File: config.mk
export PLATFORM = asap7
export DESIGN_NAME = ecc_job_scheduler
export DESIGN_NICKNAME = d
export VERILOG_FILES = /design/src/rtl/ecc_job_scheduler.sv
export SDC_FILE = /design/constraint.sdc
export NUM_CORES = 1
export LEC_CHECK = 0
export BUFFER_PORTS_ARGS = -buffer_cell BUFx2_ASAP7_75t_R
export CAP_MARGIN = 20
export CORE_ASPECT_RATIO = 0.8
export CORE_MARGIN = 1.5
export CORE_UTILIZATION = 47
export CORNER = TC
export DETAILED_ROUTE_END_ITERATION = 8
export HOLD_SLACK_MARGIN = 12.0
export PLACE_DENSITY_LB_ADDON = 0.1
export SETUP_SLACK_MARGIN = 30.0
export SYNTH_ARGS = -nofsm -noshare
export SYNTH_HDL_FRONTEND = slang
export SYNTH_SLANG_ARGS = --single-unit
File: constraint.sdc
# times in ps, capacitances in fF
create_clock -name clk -period 600 [get_ports clk]
set_input_delay 120 -clock clk [delete_from_list [all_inputs] [get_ports clk]]
set_output_delay 120 -clock clk [all_outputs]
set_load 0.5 [all_outputs]
File: src/rtl/ecc_job_scheduler.sv
// Arbitrates two job requesters onto one ECC block: programs it over APB,
// waits (bounded) for completion and returns the result as a response.
module ecc_job_scheduler #(
   parameter int unsigned AMBA_ADDR_WIDTH = 20,
   parameter int unsigned AMBA_WORD       = 32,
   parameter int unsigned DATA_WIDTH      = 32,
   parameter int unsigned TIMEOUT         = 15
) (
   input  logic                       clk,
   input  logic                       rst,
   input  logic                       req0_valid,
   output logic                       req0_ready,
   input  logic [1:0]                 req0_ctrl,
   input  logic [1:0]                 req0_width,
   input  logic [AMBA_WORD-1:0]       req0_data,
   input  logic [AMBA_WORD-1:0]       req0_noise,
   input  logic                       req1_valid,
   output logic                       req1_ready,
   input  logic [1:0]                 req1_ctrl,
   input  logic [1:0]                 req1_width,
   input  logic [AMBA_WORD-1:0]       req1_data,
   input  logic [AMBA_WORD-1:0]       req1_noise,
   output logic [AMBA_ADDR_WIDTH-1:0] PADDR,
   output logic [AMBA_WORD-1:0]       PWDATA,
   output logic                       PSEL,
   output logic                       PENABLE,
   output logic                       PWRITE,
   input  logic                       operation_done,
   input  logic [DATA_WIDTH-1:0]      data_out,
   input  logic [1:0]                 num_of_errors,
   output logic                       resp_valid,
   input  logic                       resp_ready,
   output logic                       resp_id,
   output logic [DATA_WIDTH-1:0]      resp_data,
   output logic [1:0]                 resp_errors,
   output logic                       resp_timeout
);

   typedef enum logic [2:0] {
      IDLE   = 3'd0,
      SETUP  = 3'd1,
      ACCESS = 3'd2,
      WAIT   = 3'd3,
      RESP   = 3'd4
   } state_t;

   typedef enum logic [1:0] {
      W_WIDTH = 2'd0,
      W_DATA  = 2'd1,
      W_NOISE = 2'd2,
      W_CTRL  = 2'd3
   } widx_t;

   localparam logic [7:0] CNT_LAST = 8'(TIMEOUT - 1);

   state_t                  state_q, state_d;
   widx_t                   widx_q, widx_d;
   logic [7:0]              cnt_q, cnt_d;
   logic                    last_q, last_d;
   logic                    id_q, id_d;
   logic [1:0]              ctrl_q, ctrl_d;
   logic [1:0]              width_q, width_d;
   logic [AMBA_WORD-1:0]    data_q, data_d;
   logic [AMBA_WORD-1:0]    noise_q, noise_d;
   logic [DATA_WIDTH-1:0]   resp_data_q, resp_data_d;
   logic [1:0]              resp_errors_q, resp_errors_d;
   logic                    resp_timeout_q, resp_timeout_d;

   logic                       any_valid;
   logic                       grant_id;
   logic [AMBA_ADDR_WIDTH-1:0] sel_addr;
   logic [AMBA_WORD-1:0]       sel_wdata;

   // Requester 1 wins only when alone or when requester 0 had the last grant.
   assign any_valid = req0_valid | req1_valid;
   assign grant_id  = req1_valid & (~req0_valid | ~last_q);

   // Gated by rst so the handshake stays silent while reset is held.
   assign req0_ready = rst & (state_q == IDLE) & any_valid & ~grant_id;
   assign req1_ready = rst & (state_q == IDLE) & any_valid &  grant_id;

   assign resp_valid   = (state_q == RESP);
   assign resp_id      = id_q;
   assign resp_data    = resp_data_q;
   assign resp_errors  = resp_errors_q;
   assign resp_timeout = resp_timeout_q;

   always_comb begin
      sel_addr  = '0;
      sel_wdata = '0;
      case (widx_q)
         W_WIDTH: begin
            sel_addr  = AMBA_ADDR_WIDTH'(8'h08);
            sel_wdata = AMBA_WORD'(width_q);
         end
         W_DATA: begin
            sel_addr  = AMBA_ADDR_WIDTH'(8'h04);
            sel_wdata = data_q;
         end
         W_NOISE: begin
            sel_addr  = AMBA_ADDR_WIDTH'(8'h0C);
            sel_wdata = noise_q;
         end
         default: begin
            sel_addr  = '0;
            sel_wdata = AMBA_WORD'(ctrl_q);
         end
      endcase
   end

   always_comb begin
      state_d        = state_q;
      widx_d         = widx_q;
      cnt_d          = cnt_q;
      last_d         = last_q;
      id_d           = id_q;
      ctrl_d         = ctrl_q;
      width_d        = width_q;
      data_d         = data_q;
      noise_d        = noise_q;
      resp_data_d    = resp_data_q;
      resp_errors_d  = resp_errors_q;
      resp_timeout_d = resp_timeout_q;
      PADDR          = '0;
      PWDATA         = '0;
      PSEL           = 1'b0;
      PENABLE        = 1'b0;
      PWRITE         = 1'b0;

      case (state_q)
         IDLE: begin
            if (any_valid) begin
               state_d = SETUP;
               widx_d  = W_WIDTH;
               last_d  = grant_id;
               id_d    = grant_id;
               ctrl_d  = grant_id ? req1_ctrl  : req0_ctrl;
               width_d = grant_id ? req1_width : req0_width;
               data_d  = grant_id ? req1_data  : req0_data;
               noise_d = grant_id ? req1_noise : req0_noise;
            end
         end
         SETUP: begin
            PSEL    = 1'b1;
            PWRITE  = 1'b1;
            PADDR   = sel_addr;
            PWDATA  = sel_wdata;
            state_d = ACCESS;
         end
         ACCESS: begin
            PSEL    = 1'b1;
            PENABLE = 1'b1;
            PWRITE  = 1'b1;
            PADDR   = sel_addr;
            PWDATA  = sel_wdata;
            if (widx_q == W_CTRL) begin
               state_d = WAIT;
               cnt_d   = '0;
            end else begin
               state_d = SETUP;
               // Encode/decode jobs carry no noise word.
               if (widx_q == W_DATA && !ctrl_q[1])
                  widx_d = W_CTRL;
               else
                  widx_d = widx_t'(widx_q + 2'd1);
            end
         end
         WAIT: begin
            if (operation_done) begin
               resp_data_d    = data_out;
               resp_errors_d  = num_of_errors;
               resp_timeout_d = 1'b0;
               state_d        = RESP;
            end else if (cnt_q == CNT_LAST) begin
               resp_data_d    = '0;
               resp_errors_d  = '0;
               resp_timeout_d = 1'b1;
               state_d        = RESP;
            end else begin
               cnt_d = cnt_q + 8'd1;
            end
         end
         RESP: begin
            if (resp_ready)
               state_d = IDLE;
         end
         default: state_d = IDLE;
      endcase
   end

   always_ff @(posedge clk or negedge rst) begin
      if (!rst) begin
         state_q        <= IDLE;
         widx_q         <= W_WIDTH;
         cnt_q          <= '0;
         last_q         <= 1'b1;
         id_q           <= 1'b0;
         ctrl_q         <= '0;
         width_q        <= '0;
         data_q         <= '0;
         noise_q        <= '0;
         resp_data_q    <= '0;
         resp_errors_q  <= '0;
         resp_timeout_q <= 1'b0;
      end else begin
         state_q        <= state_d;
         widx_q         <= widx_d;
         cnt_q          <= cnt_d;
         last_q         <= last_d;
         id_q           <= id_d;
         ctrl_q         <= ctrl_d;
         width_q        <= width_d;
         data_q         <= data_d;
         noise_q        <= noise_d;
         resp_data_q    <= resp_data_d;
         resp_errors_q  <= resp_errors_d;
         resp_timeout_q <= resp_timeout_d;
      end
   end

endmodule

==> results of run 1 <==
==> Yosys cell counts, types with 4 or more instances <==
master       count
DFFASRHQNx1    118
INVx1          116
NAND2x1         75
AOI21x1         68
OA211x2         68
BUFx2           59
AND2x2          44
AO32x1          38
OAI22x1         30
OR3x1           11
AO21x1          10
OA21x2          10
AND3x1           9
BUFx3            8
OAI21x1          6
BUFx6f           5
OR4x1            4
==> area by class of cell <==
type                            instances  area (um^2)  share of cell area
Clock buffer                           18         3.57              0.0288
Clock inverter                         14         1.85              0.0149
Inverter                              117         5.13              0.0413
Multi-Input combinational cell        383         41.0               0.330
Sequential cell                       118         44.7               0.360
Tap cell                               94         2.74              0.0221
Tie cell                              136         5.95              0.0479
Timing Repair Buffer                  259         19.2               0.155
==> power by group through the flow <==
stage	registers (uW)	logic, uW	clock network [uW]
after CTS	482	575	256
after detailed placement	487	573	0
final	482	571	254
after global routing	488	606	264
after global placement	486	569	0
after floorplan	470	449	0
==> per-stage QoR <==
step | hold slack, ps | power, uW
after floorplan | 56.8 | 919
after global placement | 59.3 | 1050
after detailed placement | 59.9 | 1060
after CTS | 42.9 | 1310
after global routing | 40.1 | 1360
final | 44.5 | 1310
==> layer usage <==
layer	vias up	wire length [um]	part of all wire	global-route usage
M3	569	1010	0.41	0.158
M1	2878	-	-	-
M2	4081	879	0.36	0.218
M5	0	234	0.096	0.0549
M7	-	0	0	0
M6	0	0	0	0
M4	168	320	0.13	0.0515
==> cells by family (layout without fill, tap and decap cells) <==
family,count (synthesis),after routing,synth area share
xor gates and xnor gates,3,3,0.00497
buffers and inverters,190,408,0.113
and+or+nand+nor,149,149,0.136
other,2,136,0.000904
AOI/OAI and AO/OA,231,231,0.283
DFF,118,118,0.462
==> worst max path at each step <==
stage | from | endpoint | slack [ps] | cells after the start
finish | state_q[1] | PWDATA[24] | 68 | 5
global route | state_q[1] | PWDATA[24] | 47 | 5
CTS | state_q[1] | PWDATA[26] | 70 | 5
detailed placement | state_q[1] | PWDATA[29] | 161 | 5
global placement | state_q[1] | PWDATA[1] | 167 | 5
floorplan | req0_valid | req0_ready | 240 | 5
==> sequential cells by signal, indices dropped and copies added, names as in the netlist <==
signal        count
data_q           32
resp_data        32
ctrl_q            2
noise_q          32
state_q           3
last_q            1
width_q           2
resp_timeout      1
cnt_q             8
resp_id           1
widx_q            2
resp_errors       2
==> impl_results.md, run 1 <==
- Outcome: complete, but fails checks
- Failing checks: max-slew violations
- GRT Resource Usage Total: 0.0966
- Mapped cell area: 96.8 um^2
- GR Overflow Total: 0
- Root Buffer: BUFx4
- WL final: 2440 um
- Core area: 203 um^2
- RePlAce Congestion: 0.542
- CTS buffer count: 17
- Worst R2R End: resp_data[15]
- Crit-path leading delay family: buffers and inverters
- CP endpoint kind: output port
- Commonest register cell after synthesis: DFFASRHQNx1
- Top cell type's share of synthesized area: 0.462
- VDD IR max: 0.00469 V
- R2R setup slack: 226 ps
- TritonCTS sink count: 118
- Worst Path Buf+Inv: 2
- Post-route insts no fill: 1139
- Hold-fix buffers at CTS: 0
- Via count: 7696
- CP max FO: 34
- Via density: 6.76
- Seq pwr share: 0.369
- Comb pwr share: 0.437
- Slew Limit Fails: 52
- CP Launch Type: flop
- Skew-Pair Late Insertion Delay: 85 ps
- Ys Warns: 1
- Port Buf Inserts: 251
- Core Rows: 47
- Final instance area: 124 um^2
- Post-Syn Area per Cell: 0.140 um^2
- Largest net degree at the start of global routing: 133
- Fraction of layout cells with a size suffix above 1: 0.401
- Fmax: 1880 MHz
- Worst stage delay on the critical path: 90 ps
- Placed Area: 119 um^2
- Async SR Flop Fraction: 1.00
- Crit path DAT: 412 ps
- Commonest cells after routing, fill and taps aside: BUFx2, DFFASRHQNx1, TIEHIx1, INVx1, NAND2x1
- Die height: 15.8 um
- Min cycle time layout: 532 ps
- WL per Instance: 2.14 um
- Final setup margin: 67.9 ps
- Pre-CTS setup slack: 161 ps
- FF-to-FF path depth: 5
- Leakage: 0.0859 uW
- Clock transition at path regs: 15 ps
- Placed insts: 1107
- Drt first pass iters: 4
- Mapped Cells: 693
- Setup_tns: 0 ps
- Hold Crit Endpoint: state_q[2]
- Yosys cell types: 26
- Pwr dens: 10500 nW/um^2
- Crit-path slowest cell: INVx1
- Vias in the first global route: 6911
- Sw power: 495 uW
- Critical Path RT: 480 ps
- CTS HTree Levels: 4
- Synth Register Bits: 118
- Nets@finish: 1208
- CP Class: flop to output port
- N_diodes: 0
- Synth area leader: DFFASRHQNx1
- Initial Util: 0.477
- Final Hold Vio Count: 0
- First-pass GRT wire length: 3700 um
- Final period util: 0.887
- Die W: 19.0 um
- ANT nets after route: 0
- CTS-repair resized insts: 0
- Number of remaining DRC errors: 0
- Tightest Pin Transition: 371 ps
- Setup Buffers After CTS: 0
- Min-Delay Startpoint: resp_ready
- Int Power: 812 uW
- DPL Wire Length: 1810 um
- Filler Cell Count: 1169
- Max-slew headroom: -0.158
- R2R Path Start: state_q[1]
- Clk pwr share: 0.194
- Final core occ: 0.612
- # IOs: 270
- Crit path cell chain: XOR2x2 > NAND2x1 > INVx1 > AND2x2 > BUFx2
- First DRT Iteration DRCs: 211
- Switching portion of total power: 0.379
- Synth area leaders: DFFASRHQNx1, AOI21x1, OA211x2
- Reported max-cap violation count: 0
- Commonest non-fill, non-tap cell in the layout: BUFx2
- Clk buf depth: 2
- Die ar.: 302 um^2
- Post-synthesis sequential area ratio: 0.462
- # setup viols final: 0
- Area delta synth->final: 28.3%
- Worst Skew: 5.13 ps
- Hold-critical path depth: 2
- TritonCTS clock tree: built
- Worst hold path class: input pin to flop
- RSZ-0062 raised after global routing: false
(Power assumes the default switching activity.)
==> run 2: changes to the inputs <==
- clock period: 600 -> 690 ps (I/O delays scaled with it)
==> run 2 against run 1 <==
  * The run now ends clean
  * Global-route usage decreased by 0.16 points
  * Non-clock buffer count is 1 lower
  * Count of clock-buffer cells in the layout unchanged
  * Utilization is 0.079 points higher
  * Setup slack gained 78 ps
  * Largest power group unchanged
==> impl_results.md, run 2 (same netlist as run 1, synthesis figures left out) <==
- Outcome: completed
- TritonCTS sink count: 118 (unchanged)
- CTS buffer count: 17 (unchanged)
- Vias in the first global route: 6971 (+0.87%)
- Slew Limit Fails: 0 (-100%)
- Filler Cell Count: 1166 (-0.26%)
- Port Buf Inserts: 251 (unchanged)
- Storage element area: 44.7 um^2 (unchanged)
- # IOs: 270 (unchanged)
- CP Class: flop to output port
- ANT nets after route: 0 (unchanged)
- CTS-repair resized insts: 0 (unchanged)
- Via density: 6.69 (-0.94%)
- Setup Buffers After CTS: 0 (unchanged)
- CTS HTree Levels: 4 (unchanged)
- CP max FO: 34 (unchanged)
- CP endpoint kind: output port
- Worst hold path class: flop to flop
- Commonest cells after routing, fill and taps aside: BUFx2, DFFASRHQNx1, TIEHIx1, INVx1, NAND2x1
- Hold Worst Slack: 58.7 ps (+14.2 ps)
- Fmax: 1840 MHz
- Crit-path leading delay family: buffers and inverters
- Final period util: 0.789
- First DRT Iteration DRCs: 256 (+21%)
- Initial Util: 0.477 (unchanged)
- GRT Resource Usage Total: 0.0950 (-0.00161)
- Reported max-cap violation count: 0 (unchanged)
- Worst Path Buf+Inv: 2 (unchanged)
- Final Hold Vio Count: 0 (unchanged)
- Total power: 1130 uW (-13%)
- Hold-fix buffers at CTS: 0 (unchanged)
- WL per Instance: 2.11 um (-1.8%)
- VDD IR max: 0.00418 V (-11%)
- Fraction of layout cells with a size suffix above 1: 0.400 (-0.000574)
- Via count: 7617 (-1.0%)
- Critical Path RT: 552 ps (+72 ps)
- First-pass GRT wire length: 3650 um (-1.1%)
- Crit-path slowest cell: DFFASRHQNx1
- Nets@finish: 1207 (-0.083%)
- Crit path DAT: 406 ps (-6 ps)
- Core Rows: 47 (unchanged)
- Die height: 15.8 um (unchanged)
- Placed Area: 119 um^2 (about the same)
- GR Overflow Total: 0 (unchanged)
- R2R setup slack: 309 ps (+83 ps)
- Worst Skew: 5.75 ps (+0.614 ps)
- TritonCTS clock tree: built
- Die W: 19.0 um (unchanged)
- Number of remaining DRC errors: 0 (unchanged)
- Placed insts: 1106 (-0.090%)
- Root Buffer: BUFx4
- Min cycle time layout: 544 ps
- Worst stage delay on the critical path: 88 ps (about the same)
- Pwr dens: 9100 nW/um^2 (-14%)
- Tightest Pin Transition: 257 ps (-114 ps)
- Leakage: 0.0858 uW (about the same)
- Area occupied by multi-input gates: 41.0 um^2 (unchanged)
- WL M4: 333 um (+4.1%)
- # setup viols final: 0 (unchanged)
- RePlAce Congestion: 0.545 (+0.57%)
- Crit path cell chain: XOR2x2 > NAND2x1 > INVx1 > AND2x2 > BUFx2
- WL M2: 850 um (-3.3%)
- Post-route insts no fill: 1138 (-0.088%)
- Setup_tns: 0 ps (unchanged)
- CP Launch Type: flop
- Area delta synth->final: 28.4%
- Core area: 203 um^2 (unchanged)
- Skew-Pair Late Insertion Delay: 85 ps (about the same)
- RSZ-0062 raised after global routing: false
- M3 routed WL: 992 um (-1.6%)
- Commonest non-fill, non-tap cell in the layout: BUFx2
- Drt first pass iters: 4 (unchanged)
- Final instance area: 124 um^2 (+0.13%)
- Die ar.: 302 um^2 (unchanged)
- Clock transition at path regs: 15 ps (about the same)
- DPL Wire Length: 1770 um (-2.2%)
- N_diodes: 0 (unchanged)
- Top sig layer: M5
- Clk buf depth: 2 (unchanged)
- Max-slew headroom: 0.197 (+0.355)
- WL final: 2400 um (-1.9%)
- Largest net degree at the start of global routing: 128 (-3.8%)
[run 2: cell types whose count changed in the layout (fill, tap and decap cells not counted), sizes merged]
cell and delta:
BUF -1, INV -1, CKINVDC +1
[run 2: power breakdown]
group | leakage, uW | internal, uW | switching (uW) | total (uW)
Combinational | 0.0579 | 244 | 249 | 493
Sequential | 0.0209 | 341 | 77.7 | 419
Clock | 0.00709 | 119 | 101 | 220
Total | 0.0858 | 704 | 428 | 1130
[run 2: per-stage QoR]
stage	util	setup slack, ps
floorplan	-	294
global placement	0.585	240
detailed placement	0.585	235
CTS	0.613	144
global route	0.613	122
finish	0.613	146
[run 2: final cells by class]
| cell class | instances | area share |
|---|---|---|
| Timing Repair Buffer | 258 | 0.154 |
| Tap cell | 94 | 0.0220 |
| Clock inverter | 14 | 0.0164 |
| Inverter | 117 | 0.0413 |
| Sequential cell | 118 | 0.360 |
| Clock buffer | 18 | 0.0287 |
| Tie cell | 136 | 0.0478 |
| Multi-Input combinational cell | 383 | 0.330 |
[run 2: path summary, 6_finish.rpt]
check                           cells past startpoint       start            end
min in group asynchronous                           1         rst    noise_q[16]
worst min-delay path                                1  noise_q[0]     noise_q[0]
worst min register to register                      1  noise_q[0]     noise_q[0]
worst max-delay path                                5  state_q[1]     PWDATA[23]
worst max register to register                      5  state_q[1]  resp_data[17]
max in group asynchronous                           2         rst     noise_q[6]
[run 2: worst register-to-register path: cells and delay by family (launching register included)]
family,cells,stage delay (ps)
buffers and inverters,2,72
and+or+nand+nor,1,28
DFF,1,88
AOI/OAI and AO/OA,2,185
[run 2: per-layer routing]
metal,up-vias,track usage
M7,-,0
M6,0,0
M5,0,0.0497
M4,172,0.0556
M3,564,0.160
M2,4005,0.209
M1,2876,-
==> run 3: changes to the inputs <==
- ABC_AREA: unset -> 1
- clock period: 690 -> 470 ps (I/O delays scaled with it)
==> run 3 against run 2 <==
  * The run now ends with max-slew violations unresolved
  * Register-to-register slack lost 200 ps
  * Sequential cell count is the same
  * Synthesized cell count grew 8.2%
  * Die area grew 6.1%
  * Sequential power grew 45%
  * Worst hold slack lost 28 ps
  * First-iteration DRC count shrank 35%
  * Combinational power grew 72%
  * Cell count grew 6.9%
  * Count of clock-buffer cells in the layout grew 1
  * Via count grew 5.0%
  * Critical path type unchanged
  * Largest cell class is now multi-input gates
==> impl_results.md, run 3 <==
- First-pass GRT wire length: 3970 um (+8.7%)
- Area occupied by multi-input gates: 48.9 um^2 (+19%)
- Post-synthesis sequential area ratio: 0.430 (-0.0320)
- RSZ-0062 raised after global routing: true
- Synth Register Bits: 118 (unchanged)
- Crit-path leading delay family: buffers and inverters
- Hold-critical path depth: 3 (+2)
- Synth area leaders: DFFASRHQNx1, OAI21x1, OAI22x1
- Die height: 16.3 um (+3.0%)
- Worst Path Buf+Inv: 5 (+3)
- N_diodes: 0 (unchanged)
- Commonest non-fill, non-tap cell in the layout: BUFx2
- Vias in the first global route: 7208 (+3.4%)
- Top cell type's share of synthesized area: 0.430 (-0.0320)
- ANT nets after route: 0 (unchanged)
- Number of remaining DRC errors: 0 (unchanged)
- Worst stage delay on the critical path: 64 ps (-24 ps)
- Sw power: 720 uW (+68%)
- WL M2: 997 um (+17%)
- TritonCTS sink count: 118 (unchanged)
- Clk pwr share: 0.186 (-0.008)
- Worst path most repeated cell: NOR2x2
- WL final: 2660 um (+11%)
- Critical Path RT: 376 ps (-176 ps)
- Crit path DAT: 336 ps (-70 ps)
- Placed insts: 1172 (+6.0%)
- Max-slew headroom: -0.00203 (-0.199)
- TritonCTS clock tree: built
- # setup viols final: 0 (unchanged)
- Post-Syn Area per Cell: 0.139 um^2 (-0.73%)
- Drt first pass iters: 4 (unchanged)
- Clk buf depth: 2 (unchanged)
- Hold-fix buffers at CTS: 0 (unchanged)
- Min cycle time layout: 430 ps
- WL per Instance: 2.19 um (+3.8%)
- Post-synth top cells: INVx1, DFFASRHQNx1, OAI21x1
- Final Hold Vio Count: 0 (unchanged)
- Die ar.: 320 um^2 (+6.1%)
- Tightest Pin Transition: 321 ps (+63.6 ps)
- Seq pwr share: 0.340 (-0.030)
- Crit-path slowest cell: DFFASRHQNx1
- Failing checks: max-slew violations
- Slew Limit Fails: 7 (+7)
- DPL Wire Length: 1970 um (+11%)
- Initial Util: 0.484 (+0.00684)
- First DRT Iteration DRCs: 167 (-35%)
- CP Class: flop to output port
- Int Power: 1070 uW (+51%)
- CP Launch Type: flop
- Via count: 8000 (+5.0%)
- Mapped Cells: 750 (+8.2%)
- Largest net degree at the start of global routing: 78 (-39%)
- Post-route insts no fill: 1217 (+6.9%)
- Setup_tns: 0 ps (unchanged)
- VDD IR max: 0.00880 V (+110%)
- Ys Warns: 1 (unchanged)
- Outcome: complete, but fails checks
- Die W: 19.6 um (+3.1%)
- Mapped cell area: 104 um^2 (+7.4%)
- Worst Skew: 5.38 ps (-0.367 ps)
- Pwr dens: 13300 nW/um^2 (+46%)
- Crit path cell chain: BUFx3 > INVx3 > NAND2x2 > NOR2x2 > NOR2x2 > INVx1 > BUFx10 > AND2x2 > BUFx2
- Worst path depth: 9 (+4)
- Worst hold path class: input pin to flop
- Switching portion of total power: 0.403 (+0.0253)
- Storage element area: 44.7 um^2 (unchanged)
- Commonest register cell after synthesis: DFFASRHQNx1
- Port Buf Inserts: 251 (unchanged)
- Async SR Flop Fraction: 1.00 (unchanged)
- CTS HTree Levels: 4 (unchanged)
- M3 routed WL: 1080 um (+8.4%)
- Leakage: 0.0921 uW (+7.3%)
- Most common cell in the synthesized netlist: INVx1
- WL M4: 346 um (+3.9%)
- Reported max-cap violation count: 0 (unchanged)
- FF-to-FF path depth: 9 (+4)
- Commonest cells after routing, fill and taps aside: BUFx2, INVx1, DFFASRHQNx1, TIEHIx1, OAI21x1
- Yosys cell types: 28 (+7.7%)
- Synth area leader: DFFASRHQNx1
- Fmax: 2330 MHz
- Via density: 6.57 (-1.8%)
- GR Overflow Total: 0 (unchanged)
- Comb pwr share: 0.474 (+0.038)
- Core area: 215 um^2 (+5.9%)
- CP max FO: 18 (-47%)
- Clock transition at path regs: 16 ps (about the same)
- Skew-Pair Late Insertion Delay: 83 ps (-2 ps)
- Final period util: 0.914
- Root Buffer: BUFx4
- Filler Cell Count: 1270 (+8.9%)
- Core Rows: 48 (+2.1%)
- CP endpoint kind: output port
- CTS buffer count: 17 (unchanged)
- Fraction of layout cells with a size suffix above 1: 0.321 (-0.0792)
- Nets@finish: 1284 (+6.4%)
- RePlAce Congestion: 0.554 (+1.7%)
- GRT Resource Usage Total: 0.0982 (+0.00324)
- # IOs: 270 (unchanged)
- Area delta synth->final: 29.1%
run 3: cell types whose count changed after synthesis, sizes merged, moves of 38 or more:
cell / previous run / this run
OA211: 68 / 0
AOI21: 68 / 4
OAI21: 6 / 113
OAI22: 30 / 69
AO32: 38 / 0
NOR2: 2 / 91
run 3: power groups by stage:
stage | Clock [uW] | Combinational, uW | Sequential [uW]
after floorplan | 0 | 611 | 603
after global placement | 0 | 766 | 617
after detailed placement | 0 | 771 | 619
after CTS | 334 | 796 | 609
after global routing | 345 | 894 | 616
final | 332 | 847 | 607
run 3: metal layers:
metal  part of all wire  GRT usage  up-vias
M5                0.091     0.0558        2
M6                    0          0        0
M4                 0.13     0.0451      189
M1                    -          -     3004
M3                 0.40      0.161      569
M7                    0          0        -
M2                 0.37      0.228     4236
run 3: stage by stage:
step / power, uW / instance area (um^2) / hold WS [ps] / worst slack (ps) / utilization
floorplan: 1210 / 110 / 54.8 / 115 / -
global placement: 1380 / 126 / 56.1 / 93.1 / 0.586
global route: 1850 / 134 / 26.3 / 29.2 / 0.625
CTS: 1740 / 133 / 28.5 / 33.3 / 0.617
finish: 1790 / 134 / 30.7 / 40.3 / 0.625
detailed placement: 1390 / 126 / 56.4 / 83.7 / 0.586
run 3: worst paths after layout:
| kind | slack, ps | end | from |
|---|---|---|---|
| max reg2reg | 108 | resp_data[1] | state_q[0] |
| min | 31 | data_q[28] | req1_data[28] |
| max | 40 | PWDATA[10] | state_q[0] |
| min reg2reg | 55 | resp_data[27] | resp_data[27] |
| max in group asynchronous | 336 | data_q[16] | rst |
| min in group asynchronous | 39 | resp_data[14] | rst |
run 3: tightest hold or removal path: cells and delay by family:
family | cells | cell delay [ps]
buf+inv | 1 | 15
compound gates | 1 | 8
simple gates | 1 | 10
run 3: cell families after synthesis:
logic type      Yosys count  share of synthesized area
simple gates            200                      0.172
buf+inv                 194                      0.112
flops                   118                      0.430
compound gates          236                      0.285
other cells               2                   0.000841
run 3: cell type report:
| type | instances | share of cell area |
|---|---|---|
| multi-input cells | 438 | 0.364 |
| flip-flops and latches | 118 | 0.333 |
| repair buffers | 271 | 0.152 |
| tie cells | 136 | 0.0443 |
| inverters | 126 | 0.0420 |
| clock buffers | 19 | 0.0281 |
| well taps | 96 | 0.0209 |
| clock inverters | 13 | 0.0149 |
run 3: timing repair:
item | CTS | global route
gates resized for setup | 8 | 20
pin swaps | 3 | 15
endpoints found under the setup margin | 33 | 33
setup buffers | 5 | 5
cloned | 2 | 1
